**config.mk**
```make
export PLATFORM = ihp-sg13g2
export DESIGN_NAME = key_voice_bank
export DESIGN_NICKNAME = d
export VERILOG_FILES = /design/src/rtl/piano_pkg.sv /design/src/rtl/key_conditioner.sv /design/src/rtl/key_voice_bank.sv
export SDC_FILE = /design/constraint.sdc
export NUM_CORES = 1
export LEC_CHECK = 0
export BUFFER_PORTS_ARGS = -buffer_cell sg13g2_buf_4
export CAP_MARGIN = 25
export CORE_ASPECT_RATIO = 0.6
export CORE_UTILIZATION = 40
export CTS_CLUSTER_DIAMETER = 100
export DETAILED_ROUTE_END_ITERATION = 8
export PLACE_DENSITY = 0.58
export SKIP_LAST_GASP = 1
export SYNTH_ARGS = -nofsm -noshare
export SYNTH_HDL_FRONTEND = slang
export SYNTH_SLANG_ARGS = --single-unit
export TNS_END_PERCENT = 20
```
**constraint.sdc**
```tcl
create_clock -name clk -period 4.1 [get_ports clk]
set_clock_uncertainty 0.1 [all_clocks]
set_input_delay 0.615 -clock clk [delete_from_list [all_inputs] [get_ports clk]]
set_output_delay 0.615 -clock clk [all_outputs]
set_load 0.01 [all_outputs]
```
**src/rtl/piano_pkg.sv**
```systemverilog
// Shared constants for the key/voice bank: LFSR seed, feedback tap masks and a clog2 helper.
package piano_pkg;

   localparam logic [15:0] SEED = 16'hACE1;

   // Bit (e-1) set for every x^e term: x^8+x^6+x^5+x^4+1 and x^16+x^15+x^13+x^4+1
   localparam logic [15:0] TAPS_8  = 16'h00B8;
   localparam logic [15:0] TAPS_16 = 16'hD008;

   function automatic int unsigned clog2(input int unsigned value);
      int unsigned result;
      result = 0;
      while ((32'd1 << result) < value) result++;
      return result;
   endfunction

endpackage

```
**src/rtl/key_conditioner.sv**
```systemverilog
// One key input: 2-flop synchronizer followed by a stable-count debouncer.
module key_conditioner
   import piano_pkg::*;
#(
   parameter int unsigned DEBOUNCE_CYC = 3
) (
   input  logic clk,
   input  logic reset,
   input  logic sw,
   output logic key_state
);

   localparam int unsigned CNT_W = (clog2(DEBOUNCE_CYC) > 0) ? clog2(DEBOUNCE_CYC) : 1;
   localparam logic [CNT_W-1:0] LAST = CNT_W'(DEBOUNCE_CYC - 1);

   logic             sync_meta_q;
   logic             sync_q;
   logic             key_q;
   logic             key_d;
   logic [CNT_W-1:0] cnt_q;
   logic [CNT_W-1:0] cnt_d;

   always_ff @(posedge clk or posedge reset) begin
      if (reset) begin
         sync_meta_q <= 1'b0;
         sync_q      <= 1'b0;
         key_q       <= 1'b0;
         cnt_q       <= '0;
      end else begin
         sync_meta_q <= sw;
         sync_q      <= sync_meta_q;
         key_q       <= key_d;
         cnt_q       <= cnt_d;
      end
   end

   // Any cycle where the synchronized level matches the accepted level restarts the count.
   always_comb begin
      cnt_d = '0;
      key_d = key_q;
      if (sync_q != key_q) begin
         if (cnt_q == LAST) begin
            key_d = sync_q;
         end else begin
            cnt_d = cnt_q + CNT_W'(1);
         end
      end
   end

   assign key_state = key_q;

endmodule

```
**src/rtl/key_voice_bank.sv**
```systemverilog
// Debounced key bank driving per-voice divided LFSR tone generators with a polyphony limit.
// Define KEY_VOICE_BANK_MIX_EN to build the voice mixer; otherwise mix_out is tied to 0.
module key_voice_bank
   import piano_pkg::*;
#(
   parameter int unsigned NUM_KEYS     = 8,
   parameter int unsigned LFSR_W       = 8,
   parameter int unsigned DEBOUNCE_CYC = 3,
   parameter int unsigned MAX_VOICES   = NUM_KEYS,
   parameter int unsigned DIV_W        = 12
) (
   input  logic                                  clk,
   input  logic                                  reset,
   input  logic [NUM_KEYS-1:0]                   sw,
   input  logic [NUM_KEYS*DIV_W-1:0]             div_cfg,
   output logic [NUM_KEYS-1:0]                   key_state,
   output logic [NUM_KEYS-1:0]                   voice_en,
   output logic [NUM_KEYS*LFSR_W-1:0]            lfsr_out,
   output logic [LFSR_W+clog2(NUM_KEYS+1)-1:0]   mix_out
);

   localparam logic [LFSR_W-1:0] SEED_W = SEED[LFSR_W-1:0];
   localparam logic [LFSR_W-1:0] TAPS_W =
      (LFSR_W == 16) ? TAPS_16[LFSR_W-1:0] : TAPS_8[LFSR_W-1:0];

   function automatic logic [LFSR_W-1:0] lfsr_step(input logic [LFSR_W-1:0] v);
      if (v == '0) return SEED_W;
      return {v[LFSR_W-2:0], ^(v & TAPS_W)};
   endfunction

   for (genvar k = 0; k < NUM_KEYS; k++) begin : g_key
      key_conditioner #(
         .DEBOUNCE_CYC(DEBOUNCE_CYC)
      ) u_cond (
         .clk      (clk),
         .reset    (reset),
         .sw       (sw[k]),
         .key_state(key_state[k])
      );
   end

   logic [NUM_KEYS-1:0]              en_q;
   logic [NUM_KEYS-1:0]              en_d;
   logic [NUM_KEYS-1:0][LFSR_W-1:0]  lfsr_q;
   logic [NUM_KEYS-1:0][LFSR_W-1:0]  lfsr_d;
   logic [NUM_KEYS-1:0][DIV_W-1:0]   cnt_q;
   logic [NUM_KEYS-1:0][DIV_W-1:0]   cnt_d;

   // Lowest-index pressed keys win the available voices.
   always_comb begin
      int unsigned taken;
      taken = 0;
      en_d  = '0;
      for (int k = 0; k < NUM_KEYS; k++) begin
         if (key_state[k] && (taken < MAX_VOICES)) begin
            en_d[k] = 1'b1;
            taken++;
         end
      end
   end

   always_comb begin
      logic [DIV_W-1:0] last;
      lfsr_d = '0;
      cnt_d  = '0;
      last   = '0;
      for (int k = 0; k < NUM_KEYS; k++) begin
         last = div_cfg[k*DIV_W +: DIV_W];
         if (last != '0) last = last - DIV_W'(1);
         if (en_d[k] && !en_q[k]) begin
            lfsr_d[k] = SEED_W;
         end else if (en_d[k]) begin
            lfsr_d[k] = lfsr_q[k];
            // A count above a freshly lowered limit falls through to 0 without stepping.
            if (cnt_q[k] < last) begin
               cnt_d[k] = cnt_q[k] + DIV_W'(1);
            end else if (cnt_q[k] == last) begin
               lfsr_d[k] = lfsr_step(lfsr_q[k]);
            end
         end
      end
   end

   always_ff @(posedge clk or posedge reset) begin
      if (reset) begin
         en_q   <= '0;
         lfsr_q <= '0;
         cnt_q  <= '0;
      end else begin
         en_q   <= en_d;
         lfsr_q <= lfsr_d;
         cnt_q  <= cnt_d;
      end
   end

   assign voice_en = en_q;
   assign lfsr_out = lfsr_q;

`ifdef KEY_VOICE_BANK_MIX_EN
   localparam int unsigned MIX_W = LFSR_W + clog2(NUM_KEYS + 1);

   logic [MIX_W-1:0] mix_q;
   logic [MIX_W-1:0] mix_d;

   always_comb begin
      mix_d = '0;
      for (int k = 0; k < NUM_KEYS; k++) begin
         if (en_q[k]) mix_d = mix_d + MIX_W'(lfsr_q[k]);
      end
   end

   always_ff @(posedge clk or posedge reset) begin
      if (reset) begin
         mix_q <= '0;
      end else begin
         mix_q <= mix_d;
      end
   end

   assign mix_out = mix_q;
`else
   assign mix_out = '0;
`endif

endmodule

```
== Word level (Yosys, flattened, before mapping) ==
Cells that the tools add are included.
Word-level totals
  input bits: 106
  logic and storage cells: 348
  bits in registers: 208
Cells by class
  $add $sub $neg: 30
  reduce and logical (&&, ||, !) cells: 63
  equality and inequality tests: 40
  mux-type cells: 151
  magnitude comparators: 15
Operators with widths (number)
  two-way mux 12 bit: 32
  two-way mux 8 bit: 48
  less-than comparator 32 x 4 -> 1 bit, second input constant: 7
  adder 32 x 1 -> 32 bit, second input constant: 6
  two-way mux 32 bit: 6
  adder 12 x 1 -> 12 bit, second input constant: 8
  == test 12 bit: 8
  less-than comparator 12 bit: 8
  nonzero test 12 bit: 8
  subtractor 12 x 1 -> 12 bit, second input constant: 8
  logical NOT 8 bit: 8
  XOR reduction 8 bit: 8
  two-way mux 1 bit: 49
  two-way mux 2 bit: 16
  AND reduction 2 bit: 16
  inequality test 3 x 1 -> 1 bit, second input constant: 8
  inequality test 3 bit, second input constant: 8
  adder 2 x 1 -> 2 bit, second input constant: 8
  == test 2 bit, second input constant: 8
  logical AND 1 bit: 15
  logical NOT 1 bit: 8
  inequality test 1 bit: 8

== Logic depth before layout (Yosys ltp) ==
Gate-level depths: netlist (run 1).
  word-level depth: 29
  mapped depth: 14
  gate-level depth less buffers: 8

== Hierarchy ==
From an unflattened synthesis (run 1), not the netlist that was laid out.
Unflattened totals
  cells, all modules: 2371
  area, all modules: 32350.9 um^2
By module, submodules not included
  key_voice_bank: seq. area each 8230.1 um^2, cells each 2275, instances 1, area each 29825.2 um^2
  key_conditioner: seq. area each 244.9 um^2, cells each 12, instances 8, area each 315.7 um^2

== Worst setup path after synthesis (run 1) ==
OpenSTA, ideal clock, no wires.
  path type: input -> register
  start: in div_cfg[60]
  end: reg lfsr_q (netlist bit lfsr_out[47])
  slack: 1.664 ns
  library setup time: 0.127 ns
  data arrival time: 2.209 ns
  path buffers: 4
  cell stages on the path: 12
  cell sequence: buf_8 > or4_1 > buf_4 > nor4_2 > mux2_1 > a221oi_1 > nand4_1 > nor4_2 > buf_8 > buf_16 > nand3_1 > o21ai_1
On the way
  cells in the longest elaborated chain, start to end: 5
  elaborated cells on any way between the ends: 8
  those cells by class: add/sub (1); order compare (1); eq/ne (3); mux (1); reduce/logical (2)
Ends and longest elaborated chain
  start: declaration: RTL line key_voice_bank.sv:15  | input logic [NUM_KEYS*DIV_W-1:0] div_cfg,
  subtractor 12 x 1 -> 12 bit / nonzero test 12 bit (equally long branches): RTL line key_voice_bank.sv:69  | if (last != '0) last = last - DIV_W'(1);
  two-way mux 12 bit *: RTL line key_voice_bank.sv:69
  less-than comparator 12 bit / == test 12 bit (equally long branches): RTL line key_voice_bank.sv:75, key_voice_bank.sv:77
  inequality test 3 bit (no source line) / inequality test 3 x 1 -> 1 bit (equally long branches)
  AND reduction 2 bit (no source line) *
  end signal: assignment: RTL line key_voice_bank.sv:91  | lfsr_q <= lfsr_d;
  end: declaration: RTL line key_voice_bank.sv:44  | logic [NUM_KEYS-1:0][LFSR_W-1:0] lfsr_q;
Mark *: on every way between the ends. The rest lies on a longest branch, timed or not.
A chain may end at the register's enable or synchronous reset.

== Worst setup path in the final report (run 1) ==
  start: in div_cfg[65]
  end: reg lfsr_q (netlist bit lfsr_out[42])
Same word-level chain as after synthesis.

==> results of run 1 <==
==> report_power, final <==
part / switching (mW) / internal, mW / total (mW)
registers: 0.275 / 3.23 / 3.51
clock network: 0.612 / 1.17 / 1.78
logic: 0.775 / 0.749 / 1.52
total: 1.66 / 5.15 / 6.82
==> stage by stage <==
step	std cells	hold WS, ns
floorplan	2290	0.0836
global placement	2282	0.0866
detailed placement	2282	0.0842
CTS	2315	0.0911
global route	2315	0.0959
finish	2315	0.0910
==> state kept, by name, summed over array words and instances, names as in the netlist <==
| signal | count |
|---|---|
| g_key.u_cond.cnt_q | 16 |
| g_key.u_cond.sync_q | 8 |
| voice_en | 8 |
| g_key.u_cond.sync_meta_q | 8 |
| g_key.u_cond.key_state | 8 |
| cnt_q | 96 |
| lfsr_out | 64 |
==> final timing paths <==
check / start / endpoint / slack, ns / depth (start not counted)
setup / recovery: div_cfg[65] / lfsr_out[42] / 1.31 / 12
hold / removal: g_key[3].u_cond.sync_meta_q / g_key[3].u_cond.sync_q / 0.09 / 0
setup reg to reg: cnt_q[5] / cnt_q[8] / 2.02 / 9
hold reg to reg: g_key[3].u_cond.sync_meta_q / g_key[3].u_cond.sync_q / 0.09 / 0
max in group asynchronous: reset / lfsr_out[39] / 2.38 / 7
min in group asynchronous: reset / cnt_q[41] / 0.52 / 2
==> synth_stat cells (3+ instances only) <==
master | count | area [sq um]
a221oi_1 | 38 | 552
inv_1 | 106 | 577
buf_2 | 78 | 708
a21oi_1 | 160 | 1450
dfrbpq_1 | 208 | 10200
mux2_1 | 49 | 889
nand3_1 | 81 | 735
buf_1 | 193 | 1400
a21o_1 | 30 | 381
nor3_1 | 85 | 771
nand2_1 | 142 | 1030
nor4_1 | 55 | 599
o21ai_1 | 178 | 1610
nor4_2 | 19 | 414
xnor2_1 | 113 | 1640
or2_1 | 34 | 308
a22oi_1 | 49 | 532
and4_1 | 9 | 131
buf_4 | 40 | 581
nand4_1 | 48 | 523
buf_8 | 17 | 401
nor2_1 | 153 | 1110
nand3b_1 | 31 | 394
and3_1 | 25 | 318
xor2_1 | 45 | 653
or4_1 | 24 | 348
buf_16 | 5 | 227
and2_1 | 51 | 463
nor2_2 | 3 | 32.7
nand2b_1 | 85 | 771
nor3_2 | 11 | 180
or3_1 | 20 | 254
nor2b_1 | 81 | 735
and3_2 | 4 | 50.8
==> cells by family after synthesis <==
kind of cell	synth area share, %
compound gates	14.7
xor+xnor	7.38
buf+inv	12.6
flops	32.8
mux	2.86
other cells	0.0234
simple gates	29.7
==> layout make-up <==
| cell class | count | area share (%) |
|---|---|---|
| Clock buffer | 33 | 4.53 |
| Inverter | 108 | 1.80 |
| Multi-Input combinational cell | 1629 | 51.4 |
| Sequential cell | 208 | 30.8 |
| Tie cell | 12 | 0.264 |
| Timing Repair Buffer | 325 | 11.2 |
==> routing by layer <==
| layer | vias to the layer above | routed length [um] |
|---|---|---|
| Metal3 | 264 | 30500 |
| Metal5 | - | 98 |
| Metal4 | 12 | 1280 |
| Metal1 | 7911 | - |
| Metal2 | 7010 | 30800 |
==> critical path, delay by kind of cell <==
family	cells	cell delay (ns)
simple gates	5	1.10
buf+inv	4	0.57
mux	1	0.22
compound gates	2	0.28
==> reports/results.ini, run 1 <==
[clock_network]
cts_tree = built
cts_max_level = 2
clock-root-buffer = buf_16
clk_latency_ns = 0.25
clk_pin_slew_ns = 0.02
cts_buffers = 31
postCtsResizedCells = 0
postCtsSetupBuffers = 0
clk_path_buf_depth = 3
clkSinkCount = 208
hold_buffers = 0

[synthesis]
syn_inst = 2279
synth_area_per_cell_sq_um = 13.6
ys_ff_latch = 208
synth_seq_area_share_pct = 32.8
yosys_warnings = 1
synth_area_sq_um = 31100
ys_types = 42
synthFlopType = dfrbpq_1

[floorplanning]
die_y_um = 251
die_area_sq_um = 99100
fp.dieW_um = 395
ios = 198
coreArea_sq_um = 76100
start_util_pct = 40.8
fp-row-count = 56
tapCellCount = 0

[sta]
max_freq_mhz = 358
final_max_slew_viol_count = 0
slew-limit-headroom_pct = 71.3
fin_crit_ns = 2.79
setup_tns_ns = 0
rsz0062_at_grt = no
setup_viol = 0
tightest_slew_ns = 0.721
finalCritPeriodShare_pct = 68.1
hold_viol_final = 0
drv_fanout = 0
layout_setup_ws_ns = 1.31

[critical_path]
cp.arrival_ns = 2.81
crit_path_top_delay_cell = nor4_2
crit_fanout = 8
start_kind = input port
cp.required_ns = 4.12
path_class = in -> reg
cp_common_cell = buf_1
path_cells = buf_4, buf_1, or4_2, nor4_2, mux2_1, a221oi_1, nand4_1, nor4_2, buf_1, buf_1, nand3_1, o21ai_1
cp-end-kind = flop
cpPeakStageDelay_ns = 0.29

[routing]
vias_per_cell = 6.56
routed_wl_mm = 62.7
drtAntennaViolNets = 0
vias = 15197
drt-initial-drc-count = 859
firstDrtPassIters = 5
remaining_drc_errors = 0
wl_per_cell_um = 27.1

[global_routing]
grt_use_total_pct = 8.07
grt_use_metal3_pct = 14.5
grt_max_degree = 9
grt_pass1_wl_mm = 100
gr-total-overflow = 0
use_metal2_pct = 17.9
top_usage_layer = Metal2
grt_pass1_vias = 15691
antenna_found_initial = 0
metal4_usage_pct = 0.103

[place]
numPortBuffers = 185
pre_cts_slack_ns = 1.06
gp_congestion = 0.475
dpl-instance-area_sq_um = 31500
dpl.hpwl_mm = 50.3

[cells_and_area]
num_antenna_cells = 0
multi_input_area_sq_um = 17000
layout_common_cells = dfrbpq_1, buf_4, o21ai_1, a21oi_1, nor2_1
utilization_pct = 43.4
fin_nets = 2421
areaGrowthSynthToFinish_pct = 6.33
final_area_sq_um = 33000
drive_gt1_share_pct = 11.5
final_common_cell = dfrbpq_1
nFillCells = 4706
final-seq-area_sq_um = 10200

[status]
status = completed

[pwr]
leakage_nw = 2850
power_mw = 6.82
vdd_ir_drop_max_uv = 3990
power.density_nw_per_um2 = 206

[run]
cap_violations = 0

[worst_hold_path]
hp-class = reg -> reg

(Power assumes the default switching activity.)
==> inputs of run 2 (changes only) <==
--- a/config.mk
+++ b/config.mk
@@ -11,7 +11,7 @@
 export CORE_UTILIZATION = 40
 export CTS_CLUSTER_DIAMETER = 100
 export DETAILED_ROUTE_END_ITERATION = 8
-export PLACE_DENSITY = 0.58
+export PLACE_DENSITY = 0.56
 export SKIP_LAST_GASP = 1
 export SYNTH_ARGS = -nofsm -noshare
 export SYNTH_HDL_FRONTEND = slang
==> constraint.sdc (replaced) <==
create_clock -name clk -period 2.7 [get_ports clk]
set_clock_uncertainty 0.1 [all_clocks]
set_input_delay 0.405 -clock clk [delete_from_list [all_inputs] [get_ports clk]]
set_output_delay 0.405 -clock clk [all_outputs]
set_load 0.01 [all_outputs]
==> reports/results.ini, run 2 (synthesized netlist as in run 1, its figures left out) <==
[status]
status = completed  ; unchanged

[cells_and_area]
fin_nets = 2441  ; was 2421
largest_reg_flops = 96  ; unchanged
areaGrowthSynthToFinish_pct = 7.03  ; was 6.33%
largest_register = cnt_q  ; unchanged
num_antenna_cells = 0  ; unchanged
final_common_cell = dfrbpq_1  ; unchanged
nFillCells = 4698  ; was 4706
final_cells = 2336  ; was 2315
drive_gt1_share_pct = 11.7  ; was 11.5%
layout_common_cells = dfrbpq_1, buf_4, o21ai_1, a21oi_1, nor2_1  ; unchanged

[pwr]
p_int_mw = 7.91  ; was 5.15 mW
netSwitchingFraction_pct = 24.0  ; was 24.4%
power_mw = 10.4  ; was 6.82 mW
pwr-share-comb_pct = 22.2  ; was 22.4%
leakage_nw = 2840  ; was 2850 nW
vdd_ir_drop_max_uv = 5590  ; was 3990 uV
power_frac_clock_pct = 26.7  ; was 26.2%
switchingPower_mw = 2.50  ; was 1.66 mW
pwr-share-seq_pct = 51.1  ; was 51.5%
power.density_nw_per_um2 = 313  ; was 206 nW/um^2

[run]
cap_violations = 0  ; unchanged

[routing]
vias = 15172  ; about the same
metal4WireLength_um = 994  ; was 1.28 mm
routed_wl_mm = 61.2  ; was 62.7 mm
metal3WireLength_mm = 29.4  ; was 30.5 mm
firstDrtPassIters = 4  ; was 5
vias_per_cell = 6.49  ; was 6.56
remaining_drc_errors = 0  ; unchanged
drt-metal2-wl_mm = 30.8  ; about the same
wl_per_cell_um = 26.2  ; was 27.1 um
drt-initial-drc-count = 676  ; was 859
drtAntennaViolNets = 0  ; unchanged

[clock_network]
hold_buffers = 0  ; unchanged
cts_max_level = 2  ; unchanged
postCtsSetupBuffers = 0  ; unchanged
clkSinkCount = 208  ; unchanged
clk_path_buf_depth = 3  ; unchanged
clock-root-buffer = buf_16  ; unchanged
postCtsResizedCells = 0  ; unchanged
clk_pin_slew_ns = 0.03  ; was 0.02 ns
clk_latency_ns = 0.25  ; about the same
cts_buffers = 32  ; was 31
cts_tree = built  ; unchanged

[critical_path]
ff2ff_path_depth = 10  ; was 9
cp.required_ns = 2.72  ; was 4.12 ns
worstReg2RegStart = cnt_q[5]  ; unchanged
critPathLaunch = div_cfg[60]  ; was div_cfg[65]
cp.arrival_ns = 2.33  ; was 2.81 ns
path_class = in -> reg  ; unchanged
crit_fanout = 8  ; unchanged
cp-end-kind = flop  ; unchanged
start_kind = input port  ; unchanged
crit_path_top_delay_cell = nor4_2  ; unchanged
r2r_end = lfsr_out[1]  ; was cnt_q[8]
rrSetupSlack_ns = 0.61  ; was 2.02 ns
worstSetupEndpoint = lfsr_out[43]  ; was lfsr_out[42]
cpPeakStageDelay_ns = 0.27  ; was 0.29 ns
path_cells = buf_4, or4_1, nor4_2, mux2_1, a221oi_1, nand4_1, nor4_2, buf_1, nand3_1, o21ai_1  ; was buf_4, buf_1, or4_2, nor4_2, mux2_1, a221oi_1, nand4_1, nor4_2, buf_1, buf_1, nand3_1, o21ai_1
cp_common_cell = nor4_2  ; was buf_1

[worst_hold_path]
hp-class = reg -> reg  ; unchanged

[sta]
max_freq_mhz = 433
drv_fanout = 0  ; unchanged
setup_viol = 0  ; unchanged
setup_tns_ns = 0  ; unchanged
hold_viol_final = 0  ; unchanged
layout_setup_ws_ns = 0.391  ; was 1.31 ns
rsz0062_at_grt = no  ; unchanged
slew-limit-headroom_pct = 78.6  ; was 71.3%
whs_ns = 0.0903  ; was 0.0910 ns
finalCritPeriodShare_pct = 85.5
fin_crit_ns = 2.31
tightest_slew_ns = 0.537  ; was 0.721 ns
final_max_slew_viol_count = 0  ; unchanged

[place]
numPortBuffers = 185  ; unchanged
dpl.hpwl_mm = 49.2  ; was 50.3 mm
pre_cts_slack_ns = 0.138  ; was 1.06 ns
gp_congestion = 0.480  ; was 0.475
numPlacedInstances = 2301  ; was 2282

[floorplanning]
die_area_sq_um = 99100  ; unchanged
fp.dieW_um = 395  ; unchanged
coreArea_sq_um = 76100  ; unchanged
fp-row-count = 56  ; unchanged
ios = 198  ; unchanged
tapCellCount = 0  ; unchanged
die_y_um = 251  ; unchanged
start_util_pct = 40.8  ; unchanged

[global_routing]
antenna_found_initial = 0  ; unchanged
grt_max_degree = 9  ; unchanged
gr-total-overflow = 0  ; unchanged
grt_use_total_pct = 7.84  ; was 8.07%
grt_pass1_wl_mm = 97.9  ; was 100 mm
grt_pass1_vias = 15866  ; was 15.7k

## run 2: cell types whose count changed in the layout (fill, tap and decap cells not counted)
cell    previous run  this run
buf_1            138       151
buf_16            33        34
buf_2              2         8
buf_8              0         1
## run 2: how the worst min path moves through the flow
stage                                             end                   startpoint  slack [ns]  cells after the start
final                          g_key[7].u_cond.sync_q  g_key[7].u_cond.sync_meta_q        0.09                      0
after global routing      g_key[0].u_cond.sync_meta_q                        sw[0]        0.09                      1
after CTS                      g_key[7].u_cond.sync_q  g_key[7].u_cond.sync_meta_q        0.09                      0
after detailed placement       g_key[0].u_cond.sync_q  g_key[0].u_cond.sync_meta_q        0.09                      0
after global placement         g_key[7].u_cond.sync_q  g_key[7].u_cond.sync_meta_q        0.09                      0
after floorplan                g_key[0].u_cond.sync_q  g_key[0].u_cond.sync_meta_q        0.08                      0
## run 2: cell type report
class	instances	area [sq um]	area share (%)
Clock buffer	35	1570	4.71
Tie cell	12	87.1	0.262
Inverter	108	593	1.78
Multi-Input combinational cell	1629	17000	51.0
Timing Repair Buffer	344	3850	11.6
Sequential cell	208	10200	30.6
## run 2: power by group through the flow
stage / Sequential [mW] / Clock [mW] / Combinational, mW
global placement: 5.35 / 0 / 2.29
floorplan: 5.20 / 0 / 1.73
detailed placement: 5.36 / 0 / 2.33
CTS: 5.33 / 2.83 / 2.34
global route: 5.39 / 2.95 / 2.56
finish: 5.32 / 2.79 / 2.31
## run 2: routing by layer
| metal | GRT usage [%] | share of wire [%] | up-vias |
|---|---|---|---|
| Metal3 | 14.0 | 48 | 250 |
| Metal4 | 0 | 1.6 | 4 |
| Metal2 | 17.7 | 50 | 6950 |
| Metal5 | 0 | 0.013 | - |
| Metal1 | - | - | 7968 |
## run 2: stage by stage
| stage | util, % | area, sq um |
|---|---|---|
| final | 43.7 | 33300 |
| after global routing | 43.7 | 33300 |
| after CTS | 43.7 | 33300 |
| after detailed placement | 41.6 | 31700 |
| after global placement | 41.6 | 31700 |
| after floorplan | - | 31200 |
## run 2: critical path: cells and delay by family
family,cells,cell delay (ns)
compound gates,2,0.30
simple gates,5,1.09
buf+inv,2,0.30
mux,1,0.22
==> inputs of run 3 (changes only) <==
--- a/config.mk
+++ b/config.mk
@@ -5,7 +5,7 @@
 export SDC_FILE = /design/constraint.sdc
 export NUM_CORES = 1
 export LEC_CHECK = 0
-export BUFFER_PORTS_ARGS = -buffer_cell sg13g2_buf_4
+export BUFFER_PORTS_ARGS = -buffer_cell sg13g2_buf_2
 export CAP_MARGIN = 25
 export CORE_ASPECT_RATIO = 0.6
 export CORE_UTILIZATION = 40
==> reports/results.ini, run 3 (synthesized netlist as in run 1, its figures left out) <==
[floorplanning]
die_y_um = 251  ; unchanged
start_util_pct = 40.8  ; unchanged
fp-row-count = 56  ; unchanged
die_area_sq_um = 99100  ; unchanged
tapCellCount = 0  ; unchanged
ios = 198  ; unchanged
fp.dieW_um = 395  ; unchanged
coreArea_sq_um = 76100  ; unchanged

[pwr]
pwr-share-seq_pct = 52.2  ; was 51.1%
leakage_nw = 2880  ; was 2840 nW
power_mw = 10.2  ; was 10.4 mW
pwr-share-comb_pct = 21.2  ; was 22.2%
vdd_ir_drop_max_uv = 9870  ; was 5590 uV
power.density_nw_per_um2 = 315  ; was 313 nW/um^2
power_frac_clock_pct = 26.6  ; was 26.7%
switchingPower_mw = 2.48  ; was 2.50 mW
netSwitchingFraction_pct = 24.4  ; was 24.0%
p_int_mw = 7.67  ; was 7.91 mW

[routing]
vias_per_cell = 6.49  ; about the same
firstDrtPassIters = 4  ; unchanged
remaining_drc_errors = 0  ; unchanged
drt-initial-drc-count = 703  ; was 676
vias = 15172  ; unchanged
drtAntennaViolNets = 0  ; unchanged
routed_wl_mm = 61.0  ; was 61.2 mm
wl_per_cell_um = 26.1  ; was 26.2 um

[place]
dpl-instance-area_sq_um = 30700  ; was 31700 sq um
gp_congestion = 0.481  ; was 0.480
dpl.hpwl_mm = 48.7  ; was 49.2 mm
numPortBuffers = 185  ; unchanged

[sta]
setup_tns_ns = 0  ; unchanged
max_freq_mhz = 444  ; was 433 MHz
drv_fanout = 0  ; unchanged
rsz0062_at_grt = no  ; unchanged
final_max_slew_viol_count = 0  ; unchanged
hold_viol_final = 0  ; unchanged
tightest_slew_ns = 0.539  ; was 0.537 ns
fin_crit_ns = 2.25  ; was 2.31 ns
setup_viol = 0  ; unchanged
slew-limit-headroom_pct = 78.5  ; was 78.6%
finalCritPeriodShare_pct = 83.4  ; was 85.5%

[cells_and_area]
nFillCells = 4771  ; was 4698
layout_common_cells = dfrbpq_1, buf_2, o21ai_1, a21oi_1, buf_1  ; was dfrbpq_1, buf_4, o21ai_1, a21oi_1, nor2_1
utilization_pct = 42.4  ; was 43.7%
final_area_sq_um = 32200  ; was 33300 sq um
drive_gt1_share_pct = 11.6  ; was 11.7%
num_antenna_cells = 0  ; unchanged
fin_nets = 2445  ; was 2441
areaGrowthSynthToFinish_pct = 3.74  ; was 7.03%
final_common_cell = dfrbpq_1  ; unchanged
largest_register = cnt_q  ; unchanged
largest_reg_flops = 96  ; unchanged

[clock_network]
clk_pin_slew_ns = 0.03  ; about the same
cts_max_level = 2  ; unchanged
hold_buffers = 0  ; unchanged
clk_path_buf_depth = 3  ; unchanged
postCtsResizedCells = 0  ; unchanged
cts_buffers = 31  ; was 32
clkSinkCount = 208  ; unchanged
clk_latency_ns = 0.25  ; about the same
clock-root-buffer = buf_16  ; unchanged
postCtsSetupBuffers = 0  ; unchanged
cts_tree = built  ; unchanged

[global_routing]
grt_pass1_vias = 15567  ; was 15.9k
gr-total-overflow = 0  ; unchanged
grt_pass1_wl_mm = 96.8  ; was 97.9 mm
antenna_found_initial = 0  ; unchanged
grt_use_total_pct = 7.79  ; was 7.84%
grt_max_degree = 9  ; unchanged

[worst_hold_path]
whs_path_depth = 0  ; unchanged
min-delay-start = g_key[5].u_cond.sync_meta_q  ; was g_key[7].u_cond.sync_meta_q
hp-class = reg -> reg  ; unchanged
worst_hold_path.endpoint = g_key[5].u_cond.sync_q  ; was g_key[7].u_cond.sync_q

[critical_path]
ff2ff_path_depth = 9  ; was 10
path_delay_family = simple AND/OR/NAND/NOR gates  ; unchanged
cp-end-kind = flop  ; unchanged
cp.depth = 10  ; unchanged
rrSetupSlack_ns = 0.67  ; was 0.61 ns
start_kind = input port  ; unchanged
r2r_end = cnt_q[10]  ; was lfsr_out[1]
cp.required_ns = 2.72  ; about the same
crit_fanout = 8  ; unchanged
path_cells = buf_2, nor4_2, nand3_1, nand2b_2, a221oi_1, nand4_1, nor4_2, buf_1, nand3_1, o21ai_1  ; was buf_4, or4_1, nor4_2, mux2_1, a221oi_1, nand4_1, nor4_2, buf_1, nand3_1, o21ai_1
path_class = in -> reg  ; unchanged
crit_path_top_delay_cell = nor4_2  ; unchanged
path_buf_inv = 2  ; unchanged
worstReg2RegStart = cnt_q[5]  ; unchanged
cpPeakStageDelay_ns = 0.30  ; was 0.27 ns
cp.arrival_ns = 2.27  ; was 2.33 ns

[status]
status = completed  ; unchanged

[run]
cap_violations = 0  ; unchanged

==> run 3: layout make-up <==
| class | count | area [sq um] | share of cell area [%] |
|---|---|---|---|
| tie cells | 12 | 87.1 | 0.270 |
| inverters | 108 | 593 | 1.84 |
| multi-input cells | 1629 | 17000 | 52.6 |
| repair buffers | 349 | 2900 | 9.00 |
| clock buffers | 33 | 1500 | 4.64 |
| flip-flops and latches | 208 | 10200 | 31.6 |
==> run 3: through the flow <==
stage,hold slack (ns),cells,worst slack [ns]
2_1_floorplan,0.0836,2290,0.199
3_3_place_gp,0.0842,2306,0.230
3_5_place_dp,0.0842,2306,0.205
4_1_cts,0.0909,2339,0.478
5_1_grt,0.0938,2339,0.292
6_report,0.0909,2339,0.448
==> run 3: worst max-delay path by stage <==
stage	start	to	slack, ns
global route	div_cfg[60]	lfsr_out[41]	0.29
finish	div_cfg[60]	lfsr_out[44]	0.45
floorplan	reset	cnt_q[0]	0.20
detailed placement	div_cfg[60]	lfsr_out[42]	0.20
global placement	div_cfg[60]	lfsr_out[41]	0.23
CTS	div_cfg[60]	lfsr_out[44]	0.48
==> run 3: power by group through the flow <==
stage	sequential [mW]	clock, mW	combinational (mW)
floorplan	5.20	0	1.73
global placement	5.33	0	2.13
detailed placement	5.34	0	2.16
CTS	5.31	2.76	2.17
global route	5.37	2.88	2.39
finish	5.30	2.70	2.15
==> run 3: worst register-to-register path, stage by stage, from the launching register on <==
cell,delay [ns]
dfrbpq_1,0.25
buf_1,0.16
nor2b_1,0.21
a21o_1,0.16
a22oi_1,0.12
o21ai_1,0.13
a21oi_1,0.05
nor4_1,0.41
buf_1,0.24
nor3_1,0.08
==> run 3: metal layers <==
metal | part of all wire (%) | routed length, um | vias up | GRT usage, %
Metal5 | 0.026 | 16 | - | 0
Metal4 | 1.8 | 1120 | 5 | 0.0172
Metal1 | - | - | 7965 | -
Metal3 | 48 | 29200 | 274 | 13.7
Metal2 | 50 | 30700 | 6928 | 17.7
